<file path="config.mk">
export PLATFORM = ihp-sg13g2
export DESIGN_NAME = branch_predictor
export DESIGN_NICKNAME = d
export VERILOG_FILES = /design/src/rtl/branch_predictor.sv
export SDC_FILE = /design/constraint.sdc
export NUM_CORES = 1
export LEC_CHECK = 0
export ABC_CLOCK_PERIOD_IN_PS = 4800
export BUFFER_PORTS_ARGS = -buffer_cell sg13g2_buf_2
export CAP_MARGIN = 20
export CORE_AREA = 20 20 404 407
export DETAILED_ROUTE_END_ITERATION = 10
export DIE_AREA = 0 0 424 427
export PLACE_DENSITY_LB_ADDON = 0.12
export SYNTH_ARGS = -nofsm -noshare
export SYNTH_HDL_FRONTEND = slang
export SYNTH_SLANG_ARGS = --single-unit
export TNS_END_PERCENT = 30
</file>
<file path="constraint.sdc">
create_clock -name clk -period 4.8 [get_ports clk]
set_clock_uncertainty 0.05 [all_clocks]
set_input_delay 0.48 -clock clk [delete_from_list [all_inputs] [get_ports clk]]
set_output_delay 0.48 -clock clk [all_outputs]
set_load 0.05 [all_outputs]
</file>
<file path="src/rtl/branch_predictor.sv">
// Direct-mapped branch target buffer with 2-bit saturating direction counters.
// Predicts combinationally for the fetch PC and trains from resolved branches in ID.
module branch_predictor #(
  parameter int unsigned ENTRIES  = 16,
  parameter int unsigned XLEN     = 32,
  parameter int unsigned CNT_W    = 32,
  parameter logic [1:0]  CTR_INIT = 2'b01
) (
  input  logic             clk,
  input  logic             reset,
  input  logic [XLEN-1:0]  if_pc,
  output logic             pred_taken,
  output logic [XLEN-1:0]  pred_target,
  input  logic             upd_valid,
  input  logic [XLEN-1:0]  upd_pc,
  input  logic             upd_is_jump,
  input  logic             upd_taken,
  input  logic [XLEN-1:0]  upd_target,
  input  logic             upd_pred_taken,
  input  logic [XLEN-1:0]  upd_pred_target,
  output logic             mispredict,
  output logic [CNT_W-1:0] mispredict_cnt
);

  localparam int unsigned IDX_W = $clog2(ENTRIES);
  localparam int unsigned TAG_W = XLEN - IDX_W - 2;

  logic             valid_q  [ENTRIES];
  logic [TAG_W-1:0] tag_q    [ENTRIES];
  logic [XLEN-1:0]  target_q [ENTRIES];
  logic [1:0]       ctr_q    [ENTRIES];
  logic [CNT_W-1:0] cnt_q, cnt_d;

  logic [IDX_W-1:0] lookupIdx, updIdx;
  logic [TAG_W-1:0] lookupTag, updTag;
  logic             lookupHit, updHit;
  logic             wrEn;
  logic [1:0]       ctr_d;
  logic [XLEN-1:0]  target_d;

  assign lookupIdx = if_pc[IDX_W+1:2];
  assign lookupTag = if_pc[XLEN-1:IDX_W+2];
  assign updIdx    = upd_pc[IDX_W+1:2];
  assign updTag    = upd_pc[XLEN-1:IDX_W+2];

  assign lookupHit   = valid_q[lookupIdx] && (tag_q[lookupIdx] == lookupTag);
  assign pred_taken  = lookupHit && ctr_q[lookupIdx][1];
  assign pred_target = pred_taken ? target_q[lookupIdx] : if_pc + XLEN'(4);

  assign updHit     = valid_q[updIdx] && (tag_q[updIdx] == updTag);
  assign mispredict = upd_valid &&
                      ((upd_pred_taken != upd_taken) ||
                       (upd_taken && (upd_pred_target != upd_target)));

  // Hits train in place; taken misses allocate over whatever aliases there.
  always_comb begin
    wrEn     = 1'b0;
    ctr_d    = ctr_q[updIdx];
    target_d = target_q[updIdx];
    if (upd_valid) begin
      if (updHit) begin
        wrEn = 1'b1;
        if (upd_is_jump)
          ctr_d = 2'b11;
        else if (upd_taken)
          ctr_d = (ctr_q[updIdx] == 2'b11) ? 2'b11 : 2'(ctr_q[updIdx] + 2'd1);
        else
          ctr_d = (ctr_q[updIdx] == 2'b00) ? 2'b00 : 2'(ctr_q[updIdx] - 2'd1);
        if (upd_taken)
          target_d = upd_target;
      end else if (upd_taken) begin
        wrEn     = 1'b1;
        ctr_d    = upd_is_jump ? 2'b11 : 2'b10;
        target_d = upd_target;
      end
    end
  end

  assign cnt_d = (mispredict && (cnt_q != {CNT_W{1'b1}})) ? cnt_q + CNT_W'(1) : cnt_q;

  always_ff @(posedge clk) begin
    if (reset) begin
      for (int i = 0; i < int'(ENTRIES); i++) begin
        valid_q[i] <= 1'b0;
        ctr_q[i]   <= CTR_INIT;
      end
      cnt_q <= '0;
    end else begin
      cnt_q <= cnt_d;
      if (wrEn) begin
        valid_q[updIdx]  <= 1'b1;
        tag_q[updIdx]    <= updTag;
        target_q[updIdx] <= target_d;
        ctr_q[updIdx]    <= ctr_d;
      end
    end
  end

  assign mispredict_cnt = cnt_q;

endmodule

</file>
==> reports/results.tsv, run 1 <==
stage	metric	value	unit
sta	setup_slack	0.803	ns
sta	post-route-period-util	83.3	%
global_routing	grt_pass1_wl	282000	um
sta	hold_ws	0.245	ns
routing	first_pass_iters	5	
synth	synth_most_common_cell	mux2_1	
routing	initialDrtViolationCount	1898	
placement	gp_congestion	0.500	
routing	drcViolationCount	0	
global_routing	antenna_found_initial	2	
sta	rsz0062_at_grt	false	
finish	utilization	75.9	%
sta	setup_tns	0	ns
clocking	cts_tree	built	
worst_setup_path	start_kind	input port	
worst_setup_path	timing.setup.critical_path_class	input port to output port	
worst_setup_path	cp_slowest_stage_delay	0.35	ns
synth	ys_ff_latch	1008	
clocking	cts_resized	0	
worst_setup_path	crit_top_cell	buf_1	
sta	final_max_slew_viol_count	0	
power_and_ir_drop	power.leakage	3060	nW
die	die_area	181000	um^2
die	core_area	146000	um^2
synth	ys_top_cells_by_area	dfrbpq_1 (52%), mux2_1 (20%), mux4_1 (16%)	
die	die_w	424	um
clocking	htree_levels	5	
job	drv_cap	0	
clocking	insertion_delay	0.41	ns
sta	relSlewSlack	70.1	%
clocking	postCtsSetupBuffers	0	
placement	placed_area	103000	um^2
finish	layout-drive-gt1-share	8.57	%
clocking	cts_root_buf	buf_16	
synth	synth_common_cells	mux2_1 (1047), dfrbpq_1 (1008), mux4_1 (409)	
finish	design_area	111000	um^2
routing	num_vias	32000	
synth	synth.yosys.seq_area_share	52.0	%
worst_setup_path	slowest_stage	buf_1	
sta	hold_viol	0	
sta	period_needed	4.00	ns
global_routing	grt_max_degree	17	
clocking	hold_buffers	0	
global_routing	grtUsageTotal	13.7	%
placement	pre_cts_ws	0.558	ns
global_routing	grt_overflow_total	0	
finish	areaGrowthSynthToFinish	17.1	%
clocking	cts_max_path_buffers	4	
routing	wl_per_cell	39.4	um
die	n_tap_cell	0	
synth	ys.flop_type	dfrbpq_1	
clocking	path_clk_slew	0.02	ns
outcome	violations	max-fanout violations	
clocking	cts_sinks	1008	
clocking	cts_buffers	175	
routing	ant_nets	0	
sta	tightest_slew	0.751	ns
power_and_ir_drop	ir_drop	0.00808	V
power_and_ir_drop	p_per_area	210	nW/um^2
worst_setup_path	cp.required	4.27	ns
global_routing	grt_pass1_vias	34200	
sta	fmax	250	MHz
worst_setup_path	critPathMaxFanout	8	
die	start_util	64.8	%
outcome	outcome	finished, violations left	
synth	syn_avg_cell_area	26.9	um^2
hold_path	worstHoldPathType	input port to flop	
synth	syn_area	94900	um^2
synth	synth_cells	3531	
finish	final_nets	5083	
die	rows	101	
worst_setup_path	arrival	3.47	ns
synth	synthDistinctLibCells	37	
die	die_h	427	um
synth	synth_top_area_share	52.0	%
worst_setup_path	worst_setup_path_end_kind	output port	
worst_setup_path	critical_path.cell_chain	buf_2 -> buf_2 -> buf_1 -> buf_1 -> mux4_1 -> mux4_1 -> xnor2_1 -> nand4_1 -> nor4_1 -> nand3_1 -> buf_1 -> buf_1 -> mux2_1 -> buf_2	
routing	via_per_inst	6.47	
placement	io_buffer_count	197	
finish	insertedDiodeCount	0	
synth	yosys.area.top_type	dfrbpq_1	
sta	drv_fanout	1	
placement	hpwlAfterDp	147000	um
routing	routed_wirelength	195000	um
die	ioPinCount	200	
sta	setup_viol	0	
synth	yosys_warnings	1	
worst max-delay path, delay by kind of cell:
family                 cells  cell delay [ns]
multiplexers               3             0.77
XOR/XNOR                   1             0.12
buffers and inverters      7             1.65
AND/OR/NAND/NOR            3             0.44
registers in the layout, indices dropped and copies added, names as in the netlist:
register and flops:
mispredict_cnt 32, tag_q 416, ctr_q 32, target_q 512, valid_q 16
final cells by class:
type,count,area (um^2)
multi-input cells,2057,41000
clock buffers,177,8030
flip-flops and latches,1008,49400
tie cells,1008,7320
repair buffers,651,5150
inverters,48,263
fillers,5383,35300
layer usage:
| layer | wire, um | track usage [%] |
|---|---|---|
| Metal5 | 177 | 0 |
| Metal4 | 5910 | 0.581 |
| Metal3 | 85800 | 21.9 |
| Metal2 | 103000 | 33.2 |
stage by stage:
stage	cells	total power, mW
2_1_floorplan	4538	14.8
3_3_place_gp	4772	15.3
3_5_place_dp	4772	15.3
4_1_cts	4949	23.3
5_1_grt	4949	23.8
6_report	4949	23.3
layout by cell type (no fill, tap or decap), types with 47 or more instances in the layout:
cell type  instances
nand2_1           58
xnor2_1           73
buf_16           177
xor2_1            74
inv_1             47
buf_1            424
dfrbpq_1        1008
mux4_1           409
nor2_1            70
buf_2            225
mux2_1          1047
tiehi           1008
logic make-up after synthesis:
group                     Yosys count  synth area share (%)
and+or+nand+nor                   376                  3.67
buffers and inverters             465                  4.73
xor gates and xnor gates          147                  2.25
other                               1               0.00765
muxes                            1456                  36.4
DFF                              1008                  52.0
AOI/OAI and AO/OA                  78                 0.866
report_power, final:
part           switching, mW  internal (mW)
clock network           2.64           5.37
registers              0.436           12.7
logic                  0.889           1.27
total                   3.96           19.4
worst paths after layout:
check | end | slack [ns] | cells after the start | from
setup / recovery | pred_target[8] | 0.80 | 14 | if_pc[2]
hold / removal | target_q[7][2] | 0.24 | 2 | upd_target[2]
setup reg to reg | tag_q[6][0] | 1.37 | 10 | tag_q[11][19]
hold reg to reg | target_q[15][3] | 0.26 | 1 | target_q[15][3]
Power figures use the tool's default switching activity.
==> run 2: changes to the inputs <==
Settings changed: ABC_CLOCK_PERIOD_IN_PS 4800 to 3900, CORE_AREA 20 20 404 407 to 20 20 416 419, DIE_AREA 0 0 424 427 to 0 0 436 439.
Clock period 4.8 ns to 3.9 ns, I/O delays scaled along.
==> run 2 against run 1 <==
The flow still finishes with violations (max-fanout violations). Cell count increased by 0.77%. Die area increased by 5.7%. Utilization decreased by 4.0 points. Register-to-register slack got worse by 0.59 ns. Sequential power increased by 23%. Design area increased by 0.60%. Total power increased by 23%. Sequential cell count unchanged. First-iteration DRC count decreased by 10%. Critical endpoint is now pred_target[24].
==> reports/results.tsv, run 2 (synthesized netlist as in run 1, its figures left out) <==
stage	metric	value	unit
die	die_h	439	um
finish	layout-drive-gt1-share	9.93	%
worst_setup_path	start_kind	input port	
die	die_w	436	um
clocking	cts_buffers	175	
routing	num_vias	32100	
sta	hold_viol	0	
worst_setup_path	timing.setup.critical_path_class	input port to output port	
sta	fmax	291	MHz
global_routing	antenna_found_initial	3	
sta	tightest_slew	0.931	ns
placement	gp_congestion	0.519	
sta	setup_viol	0	
clocking	hold_buffers	0	
finish	final_nets	5121	
routing	via_per_inst	6.43	
sta	setup_tns	0	ns
sta	post-route-period-util	88.3	%
worst_setup_path	cp.required	3.46	ns
placement	io_buffer_count	197	
clocking	htree_levels	5	
global_routing	grt_overflow_total	0	
sta	period_needed	3.44	ns
finish	insertedDiodeCount	0	
finish	final_common_cell	mux2_1	
finish	nFillCells	6140	
die	rows	104	
clocking	path_clk_slew	0.02	ns
clocking	postCtsSetupBuffers	0	
die	ioPinCount	200	
die	core_area	155000	um^2
finish	areaGrowthSynthToFinish	17.8	%
routing	first_pass_iters	5	
finish	final_cell_mix	mux2_1 (1047), dfrbpq_1 (1008), tiehi (1008)	
sta	rsz0062_at_grt	false	
hold_path	worstHoldPathCells	2	
power_and_ir_drop	power.leakage	3580	nW
job	drv_cap	0	
placement	hpwlAfterDp	149000	um
clocking	cts_max_path_buffers	4	
die	n_tap_cell	0	
routing	drcViolationCount	0	
global_routing	grt_pass1_vias	34300	
sta	final_max_slew_viol_count	0	
clocking	insertion_delay	0.41	ns
worst_setup_path	arrival	3.00	ns
global_routing	grtUsageTotal	13.1	%
sta	relSlewSlack	62.9	%
finish	largestRegisters	target_q: 512 flops, tag_q: 416 flops	
worst_setup_path	rr_worst_depth	11	
worst_setup_path	critPathMaxFanout	8	
routing	ant_nets	0	
outcome	violations	max-fanout violations	
clocking	cts_resized	0	
power_and_ir_drop	p_per_area	257	nW/um^2
global_routing	grt_max_degree	17	
routing	wl_per_cell	39.4	um
finish	largest_register_ffs	512	
worst_setup_path	worst_setup_path_end_kind	output port	
global_routing	grt_pass1_wl	283000	um
finish	utilization	71.9	%
die	die_area	191000	um^2
outcome	outcome	finished, violations left	
routing	routed_wirelength	197000	um
clocking	cts_root_buf	buf_16	
routing	initialDrtViolationCount	1705	
die	start_util	61.0	%
clocking	cts_sinks	1008	
finish	top_register	target_q	
clocking	cts_tree	built	
sta	drv_fanout	1	
sta	hold_ws	0.155	ns
power_and_ir_drop	ir_drop	0.00491	V
hold_path	worstHoldPathType	input port to flop	
-- run 2: changes by cell type in the layout (fill, tap and decap cells not counted), sizes merged --
cell / previous run / this run
buf: 828 / 866
-- run 2: stage by stage --
step                total power [mW]  area (um^2)  std cells  setup slack, ns
floorplan                       18.2       102000       4538             1.22
global placement                18.9       104000       4810            0.220
detailed placement              18.9       104000       4810            0.204
CTS                             28.7       112000       4987            0.394
global route                    29.4       112000       4987            0.199
finish                          28.7       112000       4987            0.458
-- run 2: area by class of cell --
| type | count | area (um^2) | share of cell area [%] |
|---|---|---|---|
| flip-flops and latches | 1008 | 49400 | 44.2 |
| inverters | 48 | 263 | 0.235 |
| tie cells | 1008 | 7320 | 6.54 |
| multi-input cells | 2057 | 41000 | 36.7 |
| repair buffers | 689 | 5810 | 5.20 |
| clock buffers | 177 | 8030 | 7.18 |
-- run 2: worst paths after layout --
path	start	to	slack (ns)
setup reg to reg	tag_q[13][19]	tag_q[6][18]	0.78
hold / removal	upd_target[23]	target_q[15][23]	0.16
setup / recovery	if_pc[3]	pred_target[24]	0.46
hold reg to reg	target_q[0][1]	target_q[0][1]	0.26
-- run 2: routing by layer --
metal / GRT usage (%) / wire (um) / up-vias
Metal3: 20.4 / 84700 / 644
Metal2: 32.6 / 105000 / 15200
Metal5: 0 / 47 / -
Metal4: 0.552 / 6500 / 9
Metal1: - / - / 16200
-- run 2: where the power goes --
| part | internal (mW) | switching, mW |
|---|---|---|
| Clock | 6.60 | 3.25 |
| Sequential | 15.7 | 0.532 |
| Combinational | 1.57 | 1.11 |
-- run 2: worst max-delay path, cell delays in order --
cell,delay (ns)
buf_2,0.14
buf_4,0.19
buf_1,0.30
buf_1,0.21
buf_1,0.17
nand3_1,0.11
o21ai_1,0.05
o21ai_1,0.07
mux2_1,0.13
nand2_1,0.04
o21ai_1,0.14
nor4_1,0.21
nand3_1,0.11
buf_2,0.19
buf_1,0.21
mux2_1,0.18
buf_2,0.15
==> run 3: changes to the inputs <==
--- a/config.mk
+++ b/config.mk
@@ -12,5 +12,5 @@
 export DETAILED_ROUTE_END_ITERATION = 10
 export DIE_AREA = 0 0 436 439
-export PLACE_DENSITY_LB_ADDON = 0.12
+export PLACE_DENSITY = 0.86
 export SYNTH_ARGS = -nofsm -noshare
 export SYNTH_HDL_FRONTEND = slang
==> constraint.sdc (replaced) <==
create_clock -name clk -period 3.9 [get_ports clk]
set_clock_uncertainty 0.05 [all_clocks]
set_input_delay 0.78 -clock clk [delete_from_list [all_inputs] [get_ports clk]]
set_output_delay 0.78 -clock clk [all_outputs]
set_load 0.05 [all_outputs]
==> run 3 against run 2 <==
The run still ends with max-fanout violations unresolved. Utilization rose by 1.0 points. Via count rose by 4.8%. Count of clock-buffer cells in the layout did not move. Clock power rose by 0.4%. Combinational power rose by 3%. Cell count rose by 0.80%. Critical path depth fell by 4. Design area rose by 1.5%. Total power rose by 0.61%. Sequential power barely moved.
==> reports/results.tsv, run 3 (synthesized netlist as in run 1, its figures left out) <==
stage	metric	value	unit
power_and_ir_drop	p_sw	5.02	mW
power_and_ir_drop	p_int	23.9	mW
die	n_tap_cell	0	
global_routing	grt_pass1_vias	34900	
clocking	htree_levels	5	
power_and_ir_drop	power	28.9	mW
routing	first_pass_iters	5	
die	ioPinCount	200	
clocking	cts_tree	built	
worst_setup_path	start_kind	input port	
placement	gp_congestion	0.501	
die	rows	104	
sta	setup_viol	0	
power_and_ir_drop	ir_drop	0.00708	V
clocking	cts_root_buf	buf_16	
hold_path	worstHoldPathType	flop to flop	
sta	fmax	264	MHz
finish	final_common_cell	mux2_1	
placement	hpwlAfterDp	150000	um
sta	drv_fanout	1	
sta	hold_viol	0	
power_and_ir_drop	power.leakage	3590	nW
clocking	path_clk_slew	0.02	ns
finish	final_cell_mix	mux2_1 (1045), dfrbpq_1 (1008), tiehi (1008)	
clocking	cts_buffers	175	
routing	routed_wirelength	205000	um
die	die_w	436	um
placement	pre_cts_ws	-0.322	ns
placement	dp.cells	4842	
die	die_h	439	um
hold_path	hp-start	target_q[13][26]	
routing	num_vias	33600	
routing	via_per_inst	6.69	
power_and_ir_drop	pwr-share-seq	56.2	%
clocking	cts_sinks	1008	
sta	tightest_slew	0.856	ns
global_routing	grtUsageTotal	13.5	%
clocking	cts_max_path_buffers	4	
routing	drcViolationCount	0	
finish	areaGrowthSynthToFinish	19.6	%
power_and_ir_drop	p_per_area	255	nW/um^2
finish	insertedDiodeCount	0	
worst_setup_path	timing.setup.critical_path_class	input port to output port	
global_routing	grt_overflow_total	0	
die	die_area	191000	um^2
finish	layout-drive-gt1-share	11.6	%
routing	ant_nets	0	
finish	design_area	113000	um^2
finish	top_register	target_q	
finish	utilization	73.0	%
worst_setup_path	worstReg2RegEnd	tag_q[12][1]	
sta	setup_slack	0.119	ns
outcome	violations	max-fanout violations	
routing	initialDrtViolationCount	2216	
placement	io_buffer_count	197	
global_routing	grt_pass1_wl	295000	um
job	drv_cap	0	
sta	relSlewSlack	65.9	%
worst_setup_path	arrival	2.95	ns
clocking	hold_buffers	0	
worst_setup_path	critPathMaxFanout	8	
routing	wl_per_cell	40.7	um
power_and_ir_drop	p_sw_share	17.4	%
die	core_area	155000	um^2
finish	fin_cells	5027	
placement	placed_area	105000	um^2
power_and_ir_drop	power_frac_clock	34.2	%
power_and_ir_drop	power_frac_comb	9.6	%
global_routing	antenna_found_initial	0	
hold_path	hold_end	target_q[13][26]	
finish	largestRegisters	target_q: 512 flops, tag_q: 416 flops	
worst_setup_path	rr_worst_depth	12	
hold_path	worstHoldPathCells	1	
sta	post-route-period-util	96.9	%
die	start_util	61.0	%
worst_setup_path	r2r_slack	1.13	ns
sta	period_needed	3.78	ns
finish	nFillCells	5703	
clocking	insertion_delay	0.40	ns
finish	final_nets	5161	
finish	largest_register_ffs	512	
worst_setup_path	worst_setup_path_end_kind	output port	
sta	final_max_slew_viol_count	0	
outcome	outcome	finished, violations left	
worst_setup_path	cp.required	3.07	ns
worst_setup_path	worstReg2RegStart	tag_q[11][19]	
global_routing	grt_max_degree	17	
run 3: cell types whose count changed in the layout (fill, tap and decap cells not counted), moves of 2 or more:
cell / previous run / this run
buf_1: 391 / 346
mux2_1: 1047 / 1045
buf_4: 20 / 54
mux2_2: 0 / 2
buf_8: 11 / 69
buf_16: 177 / 181
buf_2: 267 / 256
run 3: routing by layer:
metal | vias up | global-route usage [%] | wire, um
Metal3 | 1031 | 20.7 | 86200
Metal1 | 16300 | - | -
Metal4 | 17 | 0.695 | 8550
Metal2 | 16300 | 34.2 | 110000
Metal5 | - | 0 | 166
run 3: power by group through the flow:
stage / Sequential [mW] / Combinational (mW) / Clock [mW]
finish: 16.2 / 2.77 / 9.89
global route: 16.3 / 2.93 / 10.2
detailed placement: 16.3 / 2.65 / 0
floorplan: 16.1 / 2.09 / 0
global placement: 16.2 / 2.59 / 0
CTS: 16.2 / 2.70 / 9.85
run 3: cell type report:
class	count	area, um^2	share of cell area [%]
flip-flops and latches	1008	49400	43.5
repair buffers	729	7430	6.55
clock buffers	177	8030	7.08
tie cells	1008	7320	6.45
multi-input cells	2057	41000	36.2
inverters	48	263	0.232
run 3: per-stage QoR:
step / setup TNS, ns / hold WS (ns)
floorplan: 0 / 0.235
global placement: 0 / 0.251
detailed placement: -8.71 / 0.259
CTS: 0 / 0.266
global route: -0.714 / 0.271
finish: 0 / 0.264
run 3: critical path: stages:
cell	delay, ns
buf_8	0.07
buf_4	0.11
buf_4	0.15
buf_1	0.24
mux4_1	0.30
mux4_1	0.21
xor2_1	0.13
nor4_1	0.19
nand3_1	0.14
buf_2	0.12
buf_8	0.11
mux2_1	0.19
buf_2	0.18
run 3: timing repair:
action / in CTS / in global routing
endpoints found under the setup margin: 33 / 31
pin swaps: 2 / 4
cloned: 0 / 0
hold endpoints to repair: 0 / 0
setup buffers: 1 / 7
gates resized for setup: 15 / 22
run 3: worst max path at each step:
| stage | end | cells past startpoint | slack, ns | startpoint |
|---|---|---|---|---|
| global route | pred_target[5] | 17 | -0.05 | if_pc[2] |
| finish | pred_target[8] | 13 | 0.12 | if_pc[2] |
| floorplan | pred_target[10] | 11 | 0.44 | if_pc[2] |
| detailed placement | pred_target[14] | 16 | -0.32 | if_pc[2] |
| CTS | pred_target[30] | 14 | 0.002 | if_pc[2] |
| global placement | pred_target[30] | 14 | 0.01 | if_pc[2] |
